`src/rtl/router_pkg.sv`:
```
// rtl/router_pkg.sv - shared state type and sizing helpers for the multicast iact router
package router_pkg;

    typedef enum logic [1:0] {
        ST_IDLE,
        ST_STREAM,
        ST_DRAIN,
        ST_DONE
    } state_t;

    // Two extra slots cover one word popping and one word landing in the same cycle.
    function automatic int fifo_depth(input int rd_latency);
        return rd_latency + 2;
    endfunction

    function automatic int ptr_width(input int depth);
        return (depth > 1) ? $clog2(depth) : 1;
    endfunction

endpackage

```
`src/rtl/iact_fifo.sv`:
```
// rtl/iact_fifo.sv - synchronous FIFO with occupancy count, same-cycle push and pop
module iact_fifo
    import router_pkg::*;
#(
    parameter int WIDTH = 16,
    parameter int DEPTH = 3,
    parameter int CNT_W = ptr_width(DEPTH + 1)
) (
    input  logic             clk,
    input  logic             reset,
    input  logic             push,
    input  logic [WIDTH-1:0] push_data,
    input  logic             pop,
    output logic [WIDTH-1:0] pop_data,
    output logic             empty,
    output logic [CNT_W-1:0] count
);
    localparam int PTR_W = ptr_width(DEPTH);

    logic [WIDTH-1:0] mem_q [DEPTH];
    logic [PTR_W-1:0] wr_ptr_q, wr_ptr_d;
    logic [PTR_W-1:0] rd_ptr_q, rd_ptr_d;
    logic [CNT_W-1:0] count_q, count_d;
    logic             do_push, do_pop;

    always_comb begin
        do_push  = push && (count_q != CNT_W'(DEPTH));
        do_pop   = pop && (count_q != '0);
        wr_ptr_d = wr_ptr_q;
        rd_ptr_d = rd_ptr_q;
        if (do_push) begin
            wr_ptr_d = (wr_ptr_q == PTR_W'(DEPTH - 1)) ? '0 : wr_ptr_q + PTR_W'(1);
        end
        if (do_pop) begin
            rd_ptr_d = (rd_ptr_q == PTR_W'(DEPTH - 1)) ? '0 : rd_ptr_q + PTR_W'(1);
        end
        count_d = count_q + CNT_W'(do_push) - CNT_W'(do_pop);
    end

    always_ff @(posedge clk) begin
        if (reset) begin
            wr_ptr_q <= '0;
            rd_ptr_q <= '0;
            count_q  <= '0;
        end else begin
            wr_ptr_q <= wr_ptr_d;
            rd_ptr_q <= rd_ptr_d;
            count_q  <= count_d;
        end
    end

    always_ff @(posedge clk) begin
        if (do_push) begin
            mem_q[wr_ptr_q] <= push_data;
        end
    end

    assign pop_data = mem_q[rd_ptr_q];
    assign empty    = (count_q == '0);
    assign count    = count_q;

endmodule

```
`src/rtl/router_iact_mc.sv`:
```
// rtl/router_iact_mc.sv - multicast iact router: GLB block reads broadcast to a masked set of PE spads
module router_iact_mc
    import router_pkg::*;
#(
    parameter int DATA_BITWIDTH     = 16,
    parameter int ADDR_BITWIDTH_GLB = 10,
    parameter int LEN_BITWIDTH      = 10,
    parameter int NUM_PE            = 3,
    parameter int GLB_RD_LATENCY    = 1,
    parameter int FIFO_DEPTH        = fifo_depth(GLB_RD_LATENCY)
) (
    input  logic                         clk,
    input  logic                         reset,
    input  logic                         start,
    input  logic [ADDR_BITWIDTH_GLB-1:0] base_addr,
    input  logic [LEN_BITWIDTH-1:0]      xfer_len,
    input  logic [NUM_PE-1:0]            pe_mask,
    input  logic [DATA_BITWIDTH-1:0]     r_data_glb_iact,
    output logic [ADDR_BITWIDTH_GLB-1:0] r_addr_glb_iact,
    output logic                         read_req_glb_iact,
    output logic [DATA_BITWIDTH-1:0]     w_data_spad,
    output logic [NUM_PE-1:0]            load_en_spad,
    input  logic [NUM_PE-1:0]            spad_ready,
    output logic                         busy,
    output logic                         done
);
    localparam int CNT_W = ptr_width(FIFO_DEPTH + 1);

    state_t                       state_q, state_d;
    logic [ADDR_BITWIDTH_GLB-1:0] addr_q, addr_d;
    logic [LEN_BITWIDTH-1:0]      rem_q, rem_d;
    logic [NUM_PE-1:0]            mask_q, mask_d;
    logic [GLB_RD_LATENCY-1:0]    vpipe_q, vpipe_d;
    logic [DATA_BITWIDTH-1:0]     wdata_q, wdata_d;
    logic [DATA_BITWIDTH-1:0]     fifo_head;
    logic [CNT_W-1:0]             fifo_count, inflight;
    logic [CNT_W:0]               occupied;
    logic                         fifo_empty, issue, fire, push;

    iact_fifo #(
        .WIDTH (DATA_BITWIDTH),
        .DEPTH (FIFO_DEPTH),
        .CNT_W (CNT_W)
    ) u_fifo (
        .clk       (clk),
        .reset     (reset),
        .push      (push),
        .push_data (r_data_glb_iact),
        .pop       (fire),
        .pop_data  (fifo_head),
        .empty     (fifo_empty),
        .count     (fifo_count)
    );

    always_comb begin
        inflight = '0;
        for (int i = 0; i < GLB_RD_LATENCY; i++) begin
            inflight = inflight + CNT_W'(vpipe_q[i]);
        end
        // A read is only issued if its word is guaranteed a FIFO slot when it lands.
        occupied = {1'b0, fifo_count} + {1'b0, inflight};
        issue    = (state_q == ST_STREAM) && (occupied < (CNT_W + 1)'(FIFO_DEPTH));
        push     = vpipe_q[GLB_RD_LATENCY-1];
        vpipe_d  = (vpipe_q << 1) | GLB_RD_LATENCY'(issue);
        fire     = !fifo_empty && ((spad_ready & mask_q) == mask_q);
        wdata_d  = fire ? fifo_head : wdata_q;

        state_d = state_q;
        addr_d  = addr_q;
        rem_d   = rem_q;
        mask_d  = mask_q;
        case (state_q)
            ST_IDLE: begin
                if (start) begin
                    addr_d  = base_addr;
                    rem_d   = xfer_len;
                    mask_d  = pe_mask;
                    state_d = (xfer_len == '0) ? ST_DONE : ST_STREAM;
                end
            end
            ST_STREAM: begin
                if (issue) begin
                    addr_d = addr_q + ADDR_BITWIDTH_GLB'(1);
                    rem_d  = rem_q - LEN_BITWIDTH'(1);
                    if (rem_q == LEN_BITWIDTH'(1)) begin
                        state_d = ST_DRAIN;
                    end
                end
            end
            ST_DRAIN: begin
                // Leave as the last word pops so done follows the final write by one cycle.
                if (inflight == '0 && (fifo_empty || (fifo_count == CNT_W'(1) && fire))) begin
                    state_d = ST_DONE;
                end
            end
            ST_DONE: state_d = ST_IDLE;
            default: state_d = ST_IDLE;
        endcase
    end

    always_ff @(posedge clk) begin
        if (reset) begin
            state_q <= ST_IDLE;
            addr_q  <= '0;
            rem_q   <= '0;
            mask_q  <= '0;
            vpipe_q <= '0;
            wdata_q <= '0;
        end else begin
            state_q <= state_d;
            addr_q  <= addr_d;
            rem_q   <= rem_d;
            mask_q  <= mask_d;
            vpipe_q <= vpipe_d;
            wdata_q <= wdata_d;
        end
    end

    assign r_addr_glb_iact   = addr_q;
    assign read_req_glb_iact = issue;
    assign w_data_spad       = wdata_d;
    assign load_en_spad      = fire ? mask_q : '0;
    assign busy              = (state_q != ST_IDLE);
    assign done              = (state_q == ST_DONE);

endmodule

```
`config.mk`:
```
export PLATFORM = ihp-sg13g2
export DESIGN_NAME = router_iact_mc
export DESIGN_NICKNAME = d
export VERILOG_FILES = /design/src/rtl/router_pkg.sv /design/src/rtl/iact_fifo.sv /design/src/rtl/router_iact_mc.sv
export SDC_FILE = /design/constraint.sdc
export NUM_CORES = 1
export LEC_CHECK = 0
export ABC_AREA = 1
export BUFFER_PORTS_ARGS = -buffer_cell sg13g2_buf_1
export CAP_MARGIN = 0
export CORE_AREA = 20 20 195 198
export CTS_CLUSTER_DIAMETER = 200
export CTS_CLUSTER_SIZE = 4
export DETAILED_ROUTE_END_ITERATION = 16
export DIE_AREA = 0 0 215 218
export SLEW_MARGIN = 20
export SYNTH_ARGS = -nofsm -noshare
export SYNTH_HDL_FRONTEND = slang
export SYNTH_SLANG_ARGS = --single-unit
```
`constraint.sdc`:
```
create_clock -name clk -period 1.3 [get_ports clk]
set_input_delay 0.13 -clock clk [delete_from_list [all_inputs] [get_ports clk]]
set_output_delay 0.13 -clock clk [all_outputs]
set_load 0.005 [all_outputs]
```
# Yosys cells after proc, flatten, opt, wreduce, memory -nomap -nowiden
# Memories as Yosys holds them, arrays and structs flattened. A register that Yosys moved wholly into a read port is not among the register bits.
# Index checks and enable logic that the tools add are counted.
word_totals:
  mem_bits_rw: 48
  memories: 1
  input_bits: 45
  elab_cells: 70
  ff_bits: 48
  latchBits: 0
  romBits: 0
  output_inout_bits: 32
op_classes:
  div_mod_pow: 0
  n_bitwise: 1
  mux: 20
  addsub: 7
  eq_ne: 13
  order_cmp: 1
  multipliers: 0
  n_reduce_logical: 18
  shifts: 0
mem_list:
  columns: ["memory", "words", "word_bits", "read_ports", "rd_ports_with_merged_regs", "write_ports", "line", "text"]
  rows:
  - ["u_fifo.mem_q", 3, 16, 1, 1, 1, "iact_fifo.sv:20", "logic [WIDTH-1:0] mem_q [DEPTH];"]
ops:
  columns: ["op", "count"]
  rows:
  - ["$mux W10", 4]
  - ["$pmux W10 S2", 2]
  - ["$mux W2", 9]
  - ["$mux W16", 1]
  - ["$add A10 B1 Y10 const B", 1]
  - ["$eq A10 B1 Y1 const B", 1]
  - ["$logic_not A10 Y1", 1]
  - ["$sub A10 B1 Y10 const B", 1]
  - ["$eq A2 B2 Y1 const B", 4]
  - ["$ne A2 B2 Y1 const B", 4]
  - ["$pmux W2 S4", 1]
  - ["$logic_and A1 B1 Y1", 6]
  - ["$logic_not A2 Y1", 3]
  - ["$reduce_bool A2 Y1", 3]
  - ["$add A2 B1 Y2 const B", 2]
  - ["$eq A2 B1 Y1 const B", 2]
  - ["$reduce_and A4 Y1", 1]
  - ["$add A2 B1 Y3", 1]
  - ["$and A3 B3 Y3", 1]
  - ["$eq A3 B3 Y1", 1]
  - ["$lt A3 B2 Y1 const B", 1]
  - ["$mux W3", 1]
  - ["$reduce_and A3 Y1", 1]
  - ["$add A2 B1 Y2", 1]
  - ["other kinds (6)", 7]

# Logic depth before layout (Yosys ltp)
# Gate-level depths: netlist of the first run.
depth:
  word_depth: 8
  mapped_depth: 10
  depth_no_buf: 10

# Cells and area by module
# A second synthesis of the first run with hierarchy kept.
unflattened:
  cells_unflattened: 592
  area_unflattened_um2: 8997.0
modules_own_cells:
  columns: ["mod", "instances", "cells_per_inst", "area_per_inst_um2", "seq_area_each_um2"]
  rows:
  - ["iact_fifo", 1, 291, 4756.8, 2743.4]
  - ["router_iact_mc", 1, 301, 4240.2, 2057.5]

# Least setup slack after synthesis of the first run
# No wires, ideal clock.
synth_timing:
  kind: "reg-to-reg"
  start: "reg state_q[0]"
  end: "reg addr_q[0] (netlist: r_addr_glb_iact[0])"
  arrival_time_ps: 861
  t_required_ps: 1162
  path_slack_ps: 301
  synth_period_minus_slack_ps: 999
  setup_time_ps: 138
  path_buffers: 3
  stages_incl_launch_ff: 8
  cell_sequence: "dfrbpq_1 > buf_8 > nor2_2 > a22oi_1 > nand2_2 > buf_8 > buf_8 > a221oi_1"
synth_via:
  elab_chain_len: 4
  word_cells_on_any_way: 8
  classes_between: "eq/ne: 3; mux: 1; reduce/logical: 4"
synth_rtl:
  columns: ["element", "line", "text"]
  rows:
  - ["start: declaration", "router_iact_mc.sv:29", "state_t state_q, state_d;"]
  - ["start signal: assignment", "router_iact_mc.sv:110", "state_q <= state_d;"]
  - ["$eq A2 B1 Y1", "router_iact_mc.sv:62, router_iact_mc.sv:72", null]
  - ["$logic_and A1 B1 Y1", "router_iact_mc.sv:62", "issue = (state_q == ST_STREAM) && (occupied < (CNT_W + 1)'(FIFO_DEPTH));"]
  - ["$ne A2 B2 Y1 (no source line)", null, null]
  - ["$reduce_and A3 Y1 (no source line)", null, null]
  - ["end signal: assignment", "router_iact_mc.sv:111", "addr_q <= addr_d;"]
  - ["end: declaration", "router_iact_mc.sv:30", "logic [ADDR_BITWIDTH_GLB-1:0] addr_q, addr_d;"]
# Parallel ways exist; a longest one is shown, timed or not.
# A chain may end at the register's enable or synchronous reset.

# Final worst setup path of the first run
layout_timing:
  start: "reg u_fifo.count_q[0] (netlist: u_fifo.count[0])"
  end: "out w_data_spad[9]"
layout_via:
  elab_chain_len: 4
layout_rtl:
  columns: ["element", "line", "text"]
  rows:
  - ["start: declaration", "iact_fifo.sv:23", "logic [CNT_W-1:0] count_q, count_d;"]
  - ["start signal: assignment", "iact_fifo.sv:48", "count_q <= count_d;"]
  - ["$logic_not A2 Y1", "iact_fifo.sv:59", "assign empty = (count_q == '0);"]
  - ["$logic_not A1 Y1", "router_iact_mc.sv:65", "fire = !fifo_empty && ((spad_ready & mask_q) == mask_q);"]
  - ["$logic_and A1 B1 Y1", "router_iact_mc.sv:65", null]
  - ["$mux W16", "router_iact_mc.sv:66", "wdata_d = fire ? fifo_head : wdata_q;"]
  - ["end: declaration", "router_iact_mc.sv:21", "output logic [DATA_BITWIDTH-1:0] w_data_spad,"]
# Every way passes these cells.

==> Implementation_results.wiki, run 1 <==
{| class="wikitable"
! Metric !! Value
|-
| Run status || complete, but fails checks
|-
| Violations in the final reports || max-fanout violations, negative setup slack
|-
| Fin Hold WS || 0.04153 ns
|-
| Metal2 layer wirelength in the final routing || ~10 mm
|-
| Area of the multi-input gates || roughly 3500 um^2
|-
| Switch share || 0.2638
|-
| Destination of the worst register-to-register timing path || wdata_q[13]
|-
| Wire length on Metal3 || 6.765 mm
|-
| Die Footprint || 46870 um^2
|-
| Number of distinct standard cells referenced by the synthesized netlist || 31
|-
| Maximum fanout count along the critical path || 8
|-
| Total number of vias || 4170
|-
| RSZ-0062 raised after global routing || true
|-
| Area occupied by registers || ~4800 um^2
|-
| Standard cell area after detailed placement || around 10000 um^2
|-
| Worst IR Drop VDD || 20320 uV
|-
| Internal portion of total power || approximately 0.0094 W
|-
| Net load switching power || 0.003368 W
|-
| Detailed-placement wirelength estimate || 13.31 mm
|-
| Fin nets || approximately 860
|-
| Area of the mapped netlist || ~9000 um^2
|-
| Cell family contributing the most delay on the critical path || buffers and inverters
|-
| Level count of the clock H-tree || 4
|-
| Die Height || 218 um
|-
| Initial core utilization || 0.2971
|-
| Nature of the critical path endpoint || output pin
|-
| Global-route wire length before repair || approximately 27 mm
|-
| Commonest non-fill, non-tap cell in the layout || buf_1
|-
| Number of filler instances in the final layout || 1968
|-
| Delay of the slowest critical-path stage || 0.20 ns
|-
| Pre-Repair DR Iteration Count || 4
|-
| Total DRC errors in the routed layout || 0
|-
| Max-fanout violation count || 1
|-
| Sink count of the clock tree || 98
|-
| Worst Hold Class || input pin to register
|-
| Reg-to-reg startpoint || u_fifo.count[0]
|-
| Layout cell share with drive strength beyond 1 || 0.1111
|-
| Die width || 215 um
|-
| Max Buffers Root-to-Sink || 2
|-
| Power density over cell area || 1094 nW/um^2
|-
| Logic pwr share || 0.303
|-
| GRT Total Usage || 0.05018
|-
| Worst Reg-to-Reg Cells || 15
|-
| Signal arrival time at the worst endpoint || between 1 and 1.5 ns
|-
| # IOs || 77
|-
| Type of the setup path with the least slack || register to output pin
|-
| Standard cell core area || 30380 um^2
|-
| Worst Tran Pin Value || 0.1925 ns
|-
| Register area share after synthesis || 0.5319
|-
| Antenna violations before repair || 0
|-
| Vias in the first global route || 4337
|-
| Clock-pin slew on the worst setup and hold paths || 0.03 ns
|-
| Flop-to-flop setup slack || 0.01 ns
|-
| Detailed router's first-iteration violation count || 213
|-
| Largest net degree at the start of global routing || 17
|-
| Post-synthesis average cell area || between 15 and 20 um^2
|-
| Worst Skew || 0.004673 ns
|-
| Clock Tree Root || buf_8
|-
| Max-slew headroom || 0.9232
|-
| Crit path setup slack, layout || -0.02291 ns
|-
| Final-report max-slew violation count || 0
|-
| Static Leakage || between 1000 and 1500 nW
|-
| Share of the cycle needed by the critical path after routing || 1.018
|-
| Required time at the worst-slack endpoint || ~1.2 ns
|-
| Wire length per cell || 20.59 um
|-
| # rows || 46
|-
| Number of max-cap violations || 0
|-
| ANT nets after route || 0
|-
| Area grow syn2layout || 29.29%
|-
| Fmax achieved || 755.9 MHz
|-
| Cell with the largest stage delay on the worst path || dfrbpq_2
|-
| Number of buffers added on ports || 76
|-
| Cell-by-cell trace of the critical path || inv_4, nand2_2, nand4_1, buf_2, inv_8, buf_16, buf_16, nor2_2, a21o_1, inv_1, buf_2
|-
| Placer's final routability congestion estimate || 0.4941
|-
| Final setup fails || 6
|-
| Part of the total power dissipated in sequential elements || 0.477
|-
| Diodes inserted || 0
|-
| Hold Vio Cnt, Final || 0
|-
| TritonCTS clock tree || built
|-
| Metal4 wire len || a little over 300 um
|-
| Fraction of power consumed by the clock network || 0.220
|-
| Mapped Cells || around 570
|-
| Synth warn || 1
|-
| Flip-flop and latch count after synthesis || a little under 100
|-
| Period minus WS final || ~1.3 ns
|-
| Start point of the critical path || u_fifo.count[0]
|-
| Commonest cells after routing, fill and taps aside || buf_1 (123), tiehi (98), o21ai_1 (97)
|-
| Vias/cell || 5.036
|-
| TritonCTS buffer count || 17
|-
| Taps Inserted || 0
|-
| Clock Latency Late Sink || roughly 0.30 ns
|-
| GRT Residual Overflow || 0
|-
| Final core utilization || 0.3841
|-
| Critical path buffers and inverters || 7
|-
| Worst path depth || 11
|-
| Fin area || ~12000 um^2
|-
| Drt total wl || 17.05 mm
|-
| Crit start category || register
|-
| Crit path to || w_data_spad[9]
|}
[power groups by stage]
stage / combinational, W / clock, W / sequential, W
after detailed placement: 0.00342 / 0 / 0.00613
after floorplan: 0.00249 / 0 / 0.00598
after CTS: 0.00374 / 0.00288 / 0.00610
after global placement: 0.00338 / 0 / 0.00611
after global routing: 0.00440 / 0.00299 / 0.00618
final: 0.00387 / 0.00281 / 0.00609
[routing by layer]
| layer | share of wire | global-route usage |
|---|---|---|
| Metal4 | 0.018 | 0 |
| Metal2 | 0.59 | 0.1292 |
| Metal5 | 0 | 0 |
| Metal3 | 0.40 | 0.07663 |
[worst min-delay path by stage]
stage                              startpoint                  end  slack, ns  cells after the start
after floorplan                  base_addr[1]   r_addr_glb_iact[1]       0.25                      2
after global placement    u_fifo.mem_q[2][15]  u_fifo.mem_q[2][15]       0.28                      2
after detailed placement   u_fifo.mem_q[2][5]   u_fifo.mem_q[2][5]       0.28                      2
after CTS                  r_data_glb_iact[4]   u_fifo.mem_q[2][4]       0.02                      3
after global routing               pe_mask[0]            mask_q[0]       0.03                      3
final                      r_data_glb_iact[4]   u_fifo.mem_q[2][4]       0.04                      3
[through the flow]
stage / cells / setup slack (ns) / total power [W] / TNS, ns
2_1_floorplan: 671 / 0.3011 / 0.008473 / 0
3_3_place_gp: 763 / 0.1132 / 0.009490 / 0
3_5_place_dp: 763 / 0.09138 / 0.009550 / 0
4_1_cts: 814 / -0.04147 / 0.01272 / -0.2994
5_1_grt: 828 / -0.1430 / 0.01357 / -2.082
6_report: 828 / -0.02291 / 0.01277 / -0.08216
[cells by family (layout without fill, tap and decap cells)]
group                  after synthesis  after routing  share of synthesized area
AO/OA/AOI/OAI                      160            160                     0.1724
multiplexers                        16             16                    0.03216
flip-flops                          98             98                     0.5319
other                                1             98                  0.0008040
XOR/XNOR                             2              2                   0.003216
buffers and inverters              108            265                    0.08643
AND/OR/NAND/NOR                    189            189                     0.1731
[Yosys cell counts]
master    instances  area (um^2)
buf_2            15        136.1
inv_1            69        375.6
inv_2             2        14.52
a21oi_2           3        43.55
nand3_1          11        99.79
a21o_1           18        228.6
nor4_1            3        32.66
nand3b_1          2        25.40
mux2_1           16        290.3
inv_4             2        21.77
nor3_2            3        48.99
a22oi_1           4        43.39
xnor2_1           2        29.03
o21ai_1          97        880.0
nand2b_1         22        199.6
nand2_1          66        479.0
a221oi_1          3        43.55
nand4_1           3        32.66
buf_8             4        94.35
nor3_1            5        45.36
nor2b_2           1        12.70
nand2_2           5        54.43
nor2_2            6        65.32
nor2_1           56        406.4
tiehi             1        7.258
a21oi_1          35        317.5
buf_1            13        94.35
nor2b_1           5        45.36
buf_4             3        43.55
nand2b_2          1        14.52
dfrbpq_1         98         4801
[cell type report]
class | instances | share of cell area
flip-flops and latches | 98 | 0.4120
multi-input cells | 367 | 0.2968
repair buffers | 161 | 0.1224
clock buffers | 17 | 0.06421
tie cells | 98 | 0.06095
inverters | 73 | 0.03716
clock inverters | 14 | 0.006530
[state kept, by name, indices dropped and copies added (netlist names), named ones only]
name             flops
u_fifo.mem_q        48
u_fifo.wr_ptr_q      2
push                 1
rem_q               10
u_fifo.count         2
mask_q               3
wdata_q             16
r_addr_glb_iact     10
u_fifo.rd_ptr_q      2
state_q              2
[worst min-delay path, stage by stage]
cell and delay [ns]:
buf_1 0.05, inv_1 0.06, o21ai_1 0.07
[what timing repair did]
item	CTS	global route
setup endpoints to repair	20	26
cloned	0	0
setup buffers	18	15
hold buffers	2	0
resized for setup	32	13
endpoints found under the hold margin	2	0
pin swaps	3	5
(Power assumes the default switching activity.)
==> run 2, diff against run 1 <==
Settings changed: CORE_AREA 20 20 195 198 to 18 18 193 196, DIE_AREA 0 0 215 218 to 0 0 211 214, HOLD_SLACK_MARGIN set to 0.03.
==> run 2 against run 1 <==
Against the previous run: the flow still finishes with violations (max-fanout violations, negative setup slack); utilization is 0.95 points higher; die area fell by 3.7%; total power up 1.9%; worst hold slack improved by 0.011 ns; sequential cell count did not move.
==> Implementation_results.wiki, run 2 (same netlist as run 1, synthesis figures left out) <==
{| class="wikitable"
! Metric !! Value
|-
| Run status || complete, but fails checks
|-
| Violations in the final reports || max-fanout violations, negative setup slack
|-
| Max-fanout violation count || 1
|-
| Crit path setup slack, layout || -0.02311 ns
|-
| Final core utilization || 0.3936
|-
| Static Leakage || 1211 nW
|-
| Total DRC errors in the routed layout || 0
|-
| Initial core utilization || 0.2971
|-
| Switch share || 0.2666
|-
| Worst IR Drop VDD || 11760 uV
|-
| Clock Latency Late Sink || 0.31 ns
|-
| Metal2 layer wirelength in the final routing || around 10 mm
|-
| Delay of the slowest critical-path stage || around 0.22 ns
|-
| Period minus WS final || 1.323 ns
|-
| Pre-Repair DR Iteration Count || 4
|-
| Clock Tree Root || buf_8
|-
| Area of the multi-input gates || 3505 um^2
|-
| Fin Setup TNS || -0.08392 ns
|-
| Max Buffers Root-to-Sink || 2
|-
| Register with the highest flop count || u_fifo.mem_q
|-
| GRT Total Usage || 0.05182
|-
| # rows || 46
|-
| Number of max-cap violations || 0
|-
| Net load switching power || approximately 0.0035 W
|-
| Die Height || 214 um
|-
| Type of the setup path with the least slack || register to output pin
|-
| Vias in the first global route || 4204
|-
| Placer's final routability congestion estimate || 0.4825
|-
| Area grow syn2layout || 32.48%
|-
| Final-report max-slew violation count || 0
|-
| Crit start category || register
|-
| Area occupied by registers || 4810 um^2
|-
| Wire length per cell || 21.18 um
|-
| Cell-by-cell trace of the critical path || buf_8, mux2_1, o21ai_1, a21o_1, inv_1, buf_2
|-
| Number of buffers added on ports || between 70 and 80
|-
| Vias/cell || 5.091
|-
| Detailed-placement wirelength estimate || 13.31 mm
|-
| Metal4 wire len || between 150 and 200 um
|-
| Nature of the critical path endpoint || output pin
|-
| Final setup fails || 7
|-
| Fin nets || 866
|-
| Max-slew headroom || 0.8862
|-
| Cell family contributing the most delay on the critical path || compound AO/OA/AOI/OAI gates
|-
| ANT nets after route || 0
|-
| Fin Hold WS || 0.05220 ns
|-
| Standard cell core area || 30380 um^2
|-
| Total number of vias || 4241
|-
| Signal arrival time at the worst endpoint || 1.19 ns
|-
| Detailed router's first-iteration violation count || around 180
|-
| Fraction of power consumed by the clock network || 0.217
|-
| Share of the cycle needed by the critical path after routing || 1.018
|-
| Commonest cells after routing, fill and taps aside || buf_1 (114), tiehi (98), o21ai_1 (97)
|-
| Internal portion of total power || 0.009544 W
|-
| RSZ-0062 raised after global routing || true
|-
| Cell with the largest stage delay on the worst path || dfrbpq_2
|-
| Largest net degree at the start of global routing || 17
|-
| # IOs || just under 80
|-
| Hold Vio Cnt, Final || 0
|-
| Level count of the clock H-tree || 4
|-
| Worst Skew || 0.01507 ns
|-
| Largest registers || u_fifo.mem_q (48), wdata_q (16)
|-
| Worst Hold Class || input pin to register
|-
| Die Footprint || 45150 um^2
|-
| Fmax achieved || ~760 MHz
|-
| Commonest non-fill, non-tap cell in the layout || buf_1
|-
| Antenna violations before repair || 0
|-
| Clock-pin slew on the worst setup and hold paths || 0.03 ns
|-
| Diodes inserted || 0
|-
| Required time at the worst-slack endpoint || 1.17 ns
|-
| Layout cell share with drive strength beyond 1 || 0.1285
|-
| Drt total wl || roughly 18 mm
|-
| Part of the total power dissipated in sequential elements || 0.471
|-
| Taps Inserted || 0
|-
| Worst Tran Pin Value || 0.2854 ns
|-
| GRT Residual Overflow || 0
|-
| Number of filler instances in the final layout || 1971
|-
| Wire length on Metal3 || 7.014 mm
|-
| TritonCTS clock tree || built
|-
| Sink count of the clock tree || 98
|-
| Power density over cell area || 1088 nW/um^2
|-
| Global-route wire length before repair || 26.68 mm
|-
| Number of flip-flops under the largest register name || 48
|-
| Die width || 211 um
|-
| TritonCTS buffer count || 17
|-
| Setup slack at placement || roughly 0.075 ns
|-
| Maximum fanout count along the critical path || 7
|-
| Critical path buffers and inverters || 3
|-
| Uppermost signal routing layer after detailed routing || Metal5
|-
| Logic pwr share || 0.312
|}
run 2: cell count changes in the layout (fill, tap and decap cells not counted), sizes merged:
cell / change
dlygate4sd3: +11
buf: -6
run 2: metal layers:
layer / GRT usage / up-vias
Metal1: - / 2359
Metal2: 0.1365 / 1832
Metal3: 0.07776 / 44
Metal4: 0.0001991 / 6
Metal5: 0 / -
run 2: cell type report:
class | instances | area share
multi-input combinational | 367 | 0.2931
clock buffer | 17 | 0.06266
sequential | 98 | 0.4022
timing repair buffer | 166 | 0.1394
tie | 98 | 0.05948
clock inverter | 14 | 0.006372
inverter | 73 | 0.03672
run 2: final timing paths:
path / cells after the start / to / startpoint / slack (ns)
worst max-delay path: 6 / w_data_spad[8] / register / -0.02
worst min-delay path: 3 / u_fifo.mem_q[2][0] / r_data_glb_iact[0] / 0.05
worst min register to register: 2 / u_fifo.mem_q[2][0] / u_fifo.mem_q[2][0] / 0.29
worst max register to register: 9 / rem_q[3] / u_fifo.count[0] / 0.09
run 2: worst reg2reg max path: stages, from the launching register on:
cell,delay [ns]
dfrbpq_2,0.19
inv_4,0.03
buf_2,0.09
a21oi_2,0.09
a22oi_1,0.15
nand2_2,0.16
inv_4,0.09
buf_8,0.10
nand2b_1,0.06
a221oi_1,0.12
run 2: power by group through the flow:
stage | Combinational (W) | Clock [W] | Sequential [W]
finish | 0.00406 | 0.00283 | 0.00612
global route | 0.00453 | 0.00302 | 0.00622
CTS | 0.00386 | 0.00291 | 0.00612
detailed placement | 0.00339 | 0 | 0.00613
global placement | 0.00335 | 0 | 0.00611
floorplan | 0.00249 | 0 | 0.00598
run 2: per-stage QoR:
step | instances | instance area, um^2 | total power (W)
CTS | 817 | 11730 | 0.01289
global route | 833 | 11960 | 0.01377
detailed placement | 763 | 10370 | 0.009521
finish | 833 | 11960 | 0.01301
global placement | 763 | 10370 | 0.009458
floorplan | 671 | 9731 | 0.008473
run 2: timing repair:
action                                 4_1_cts  5_1_grt
resized for setup                           51       24
setup endpoints to repair                   20       26
pin swaps                                    7        9
endpoints found under the hold margin       22        4
setup buffers                               14       14
hold buffers                                11        2
gates cloned                                 0        0
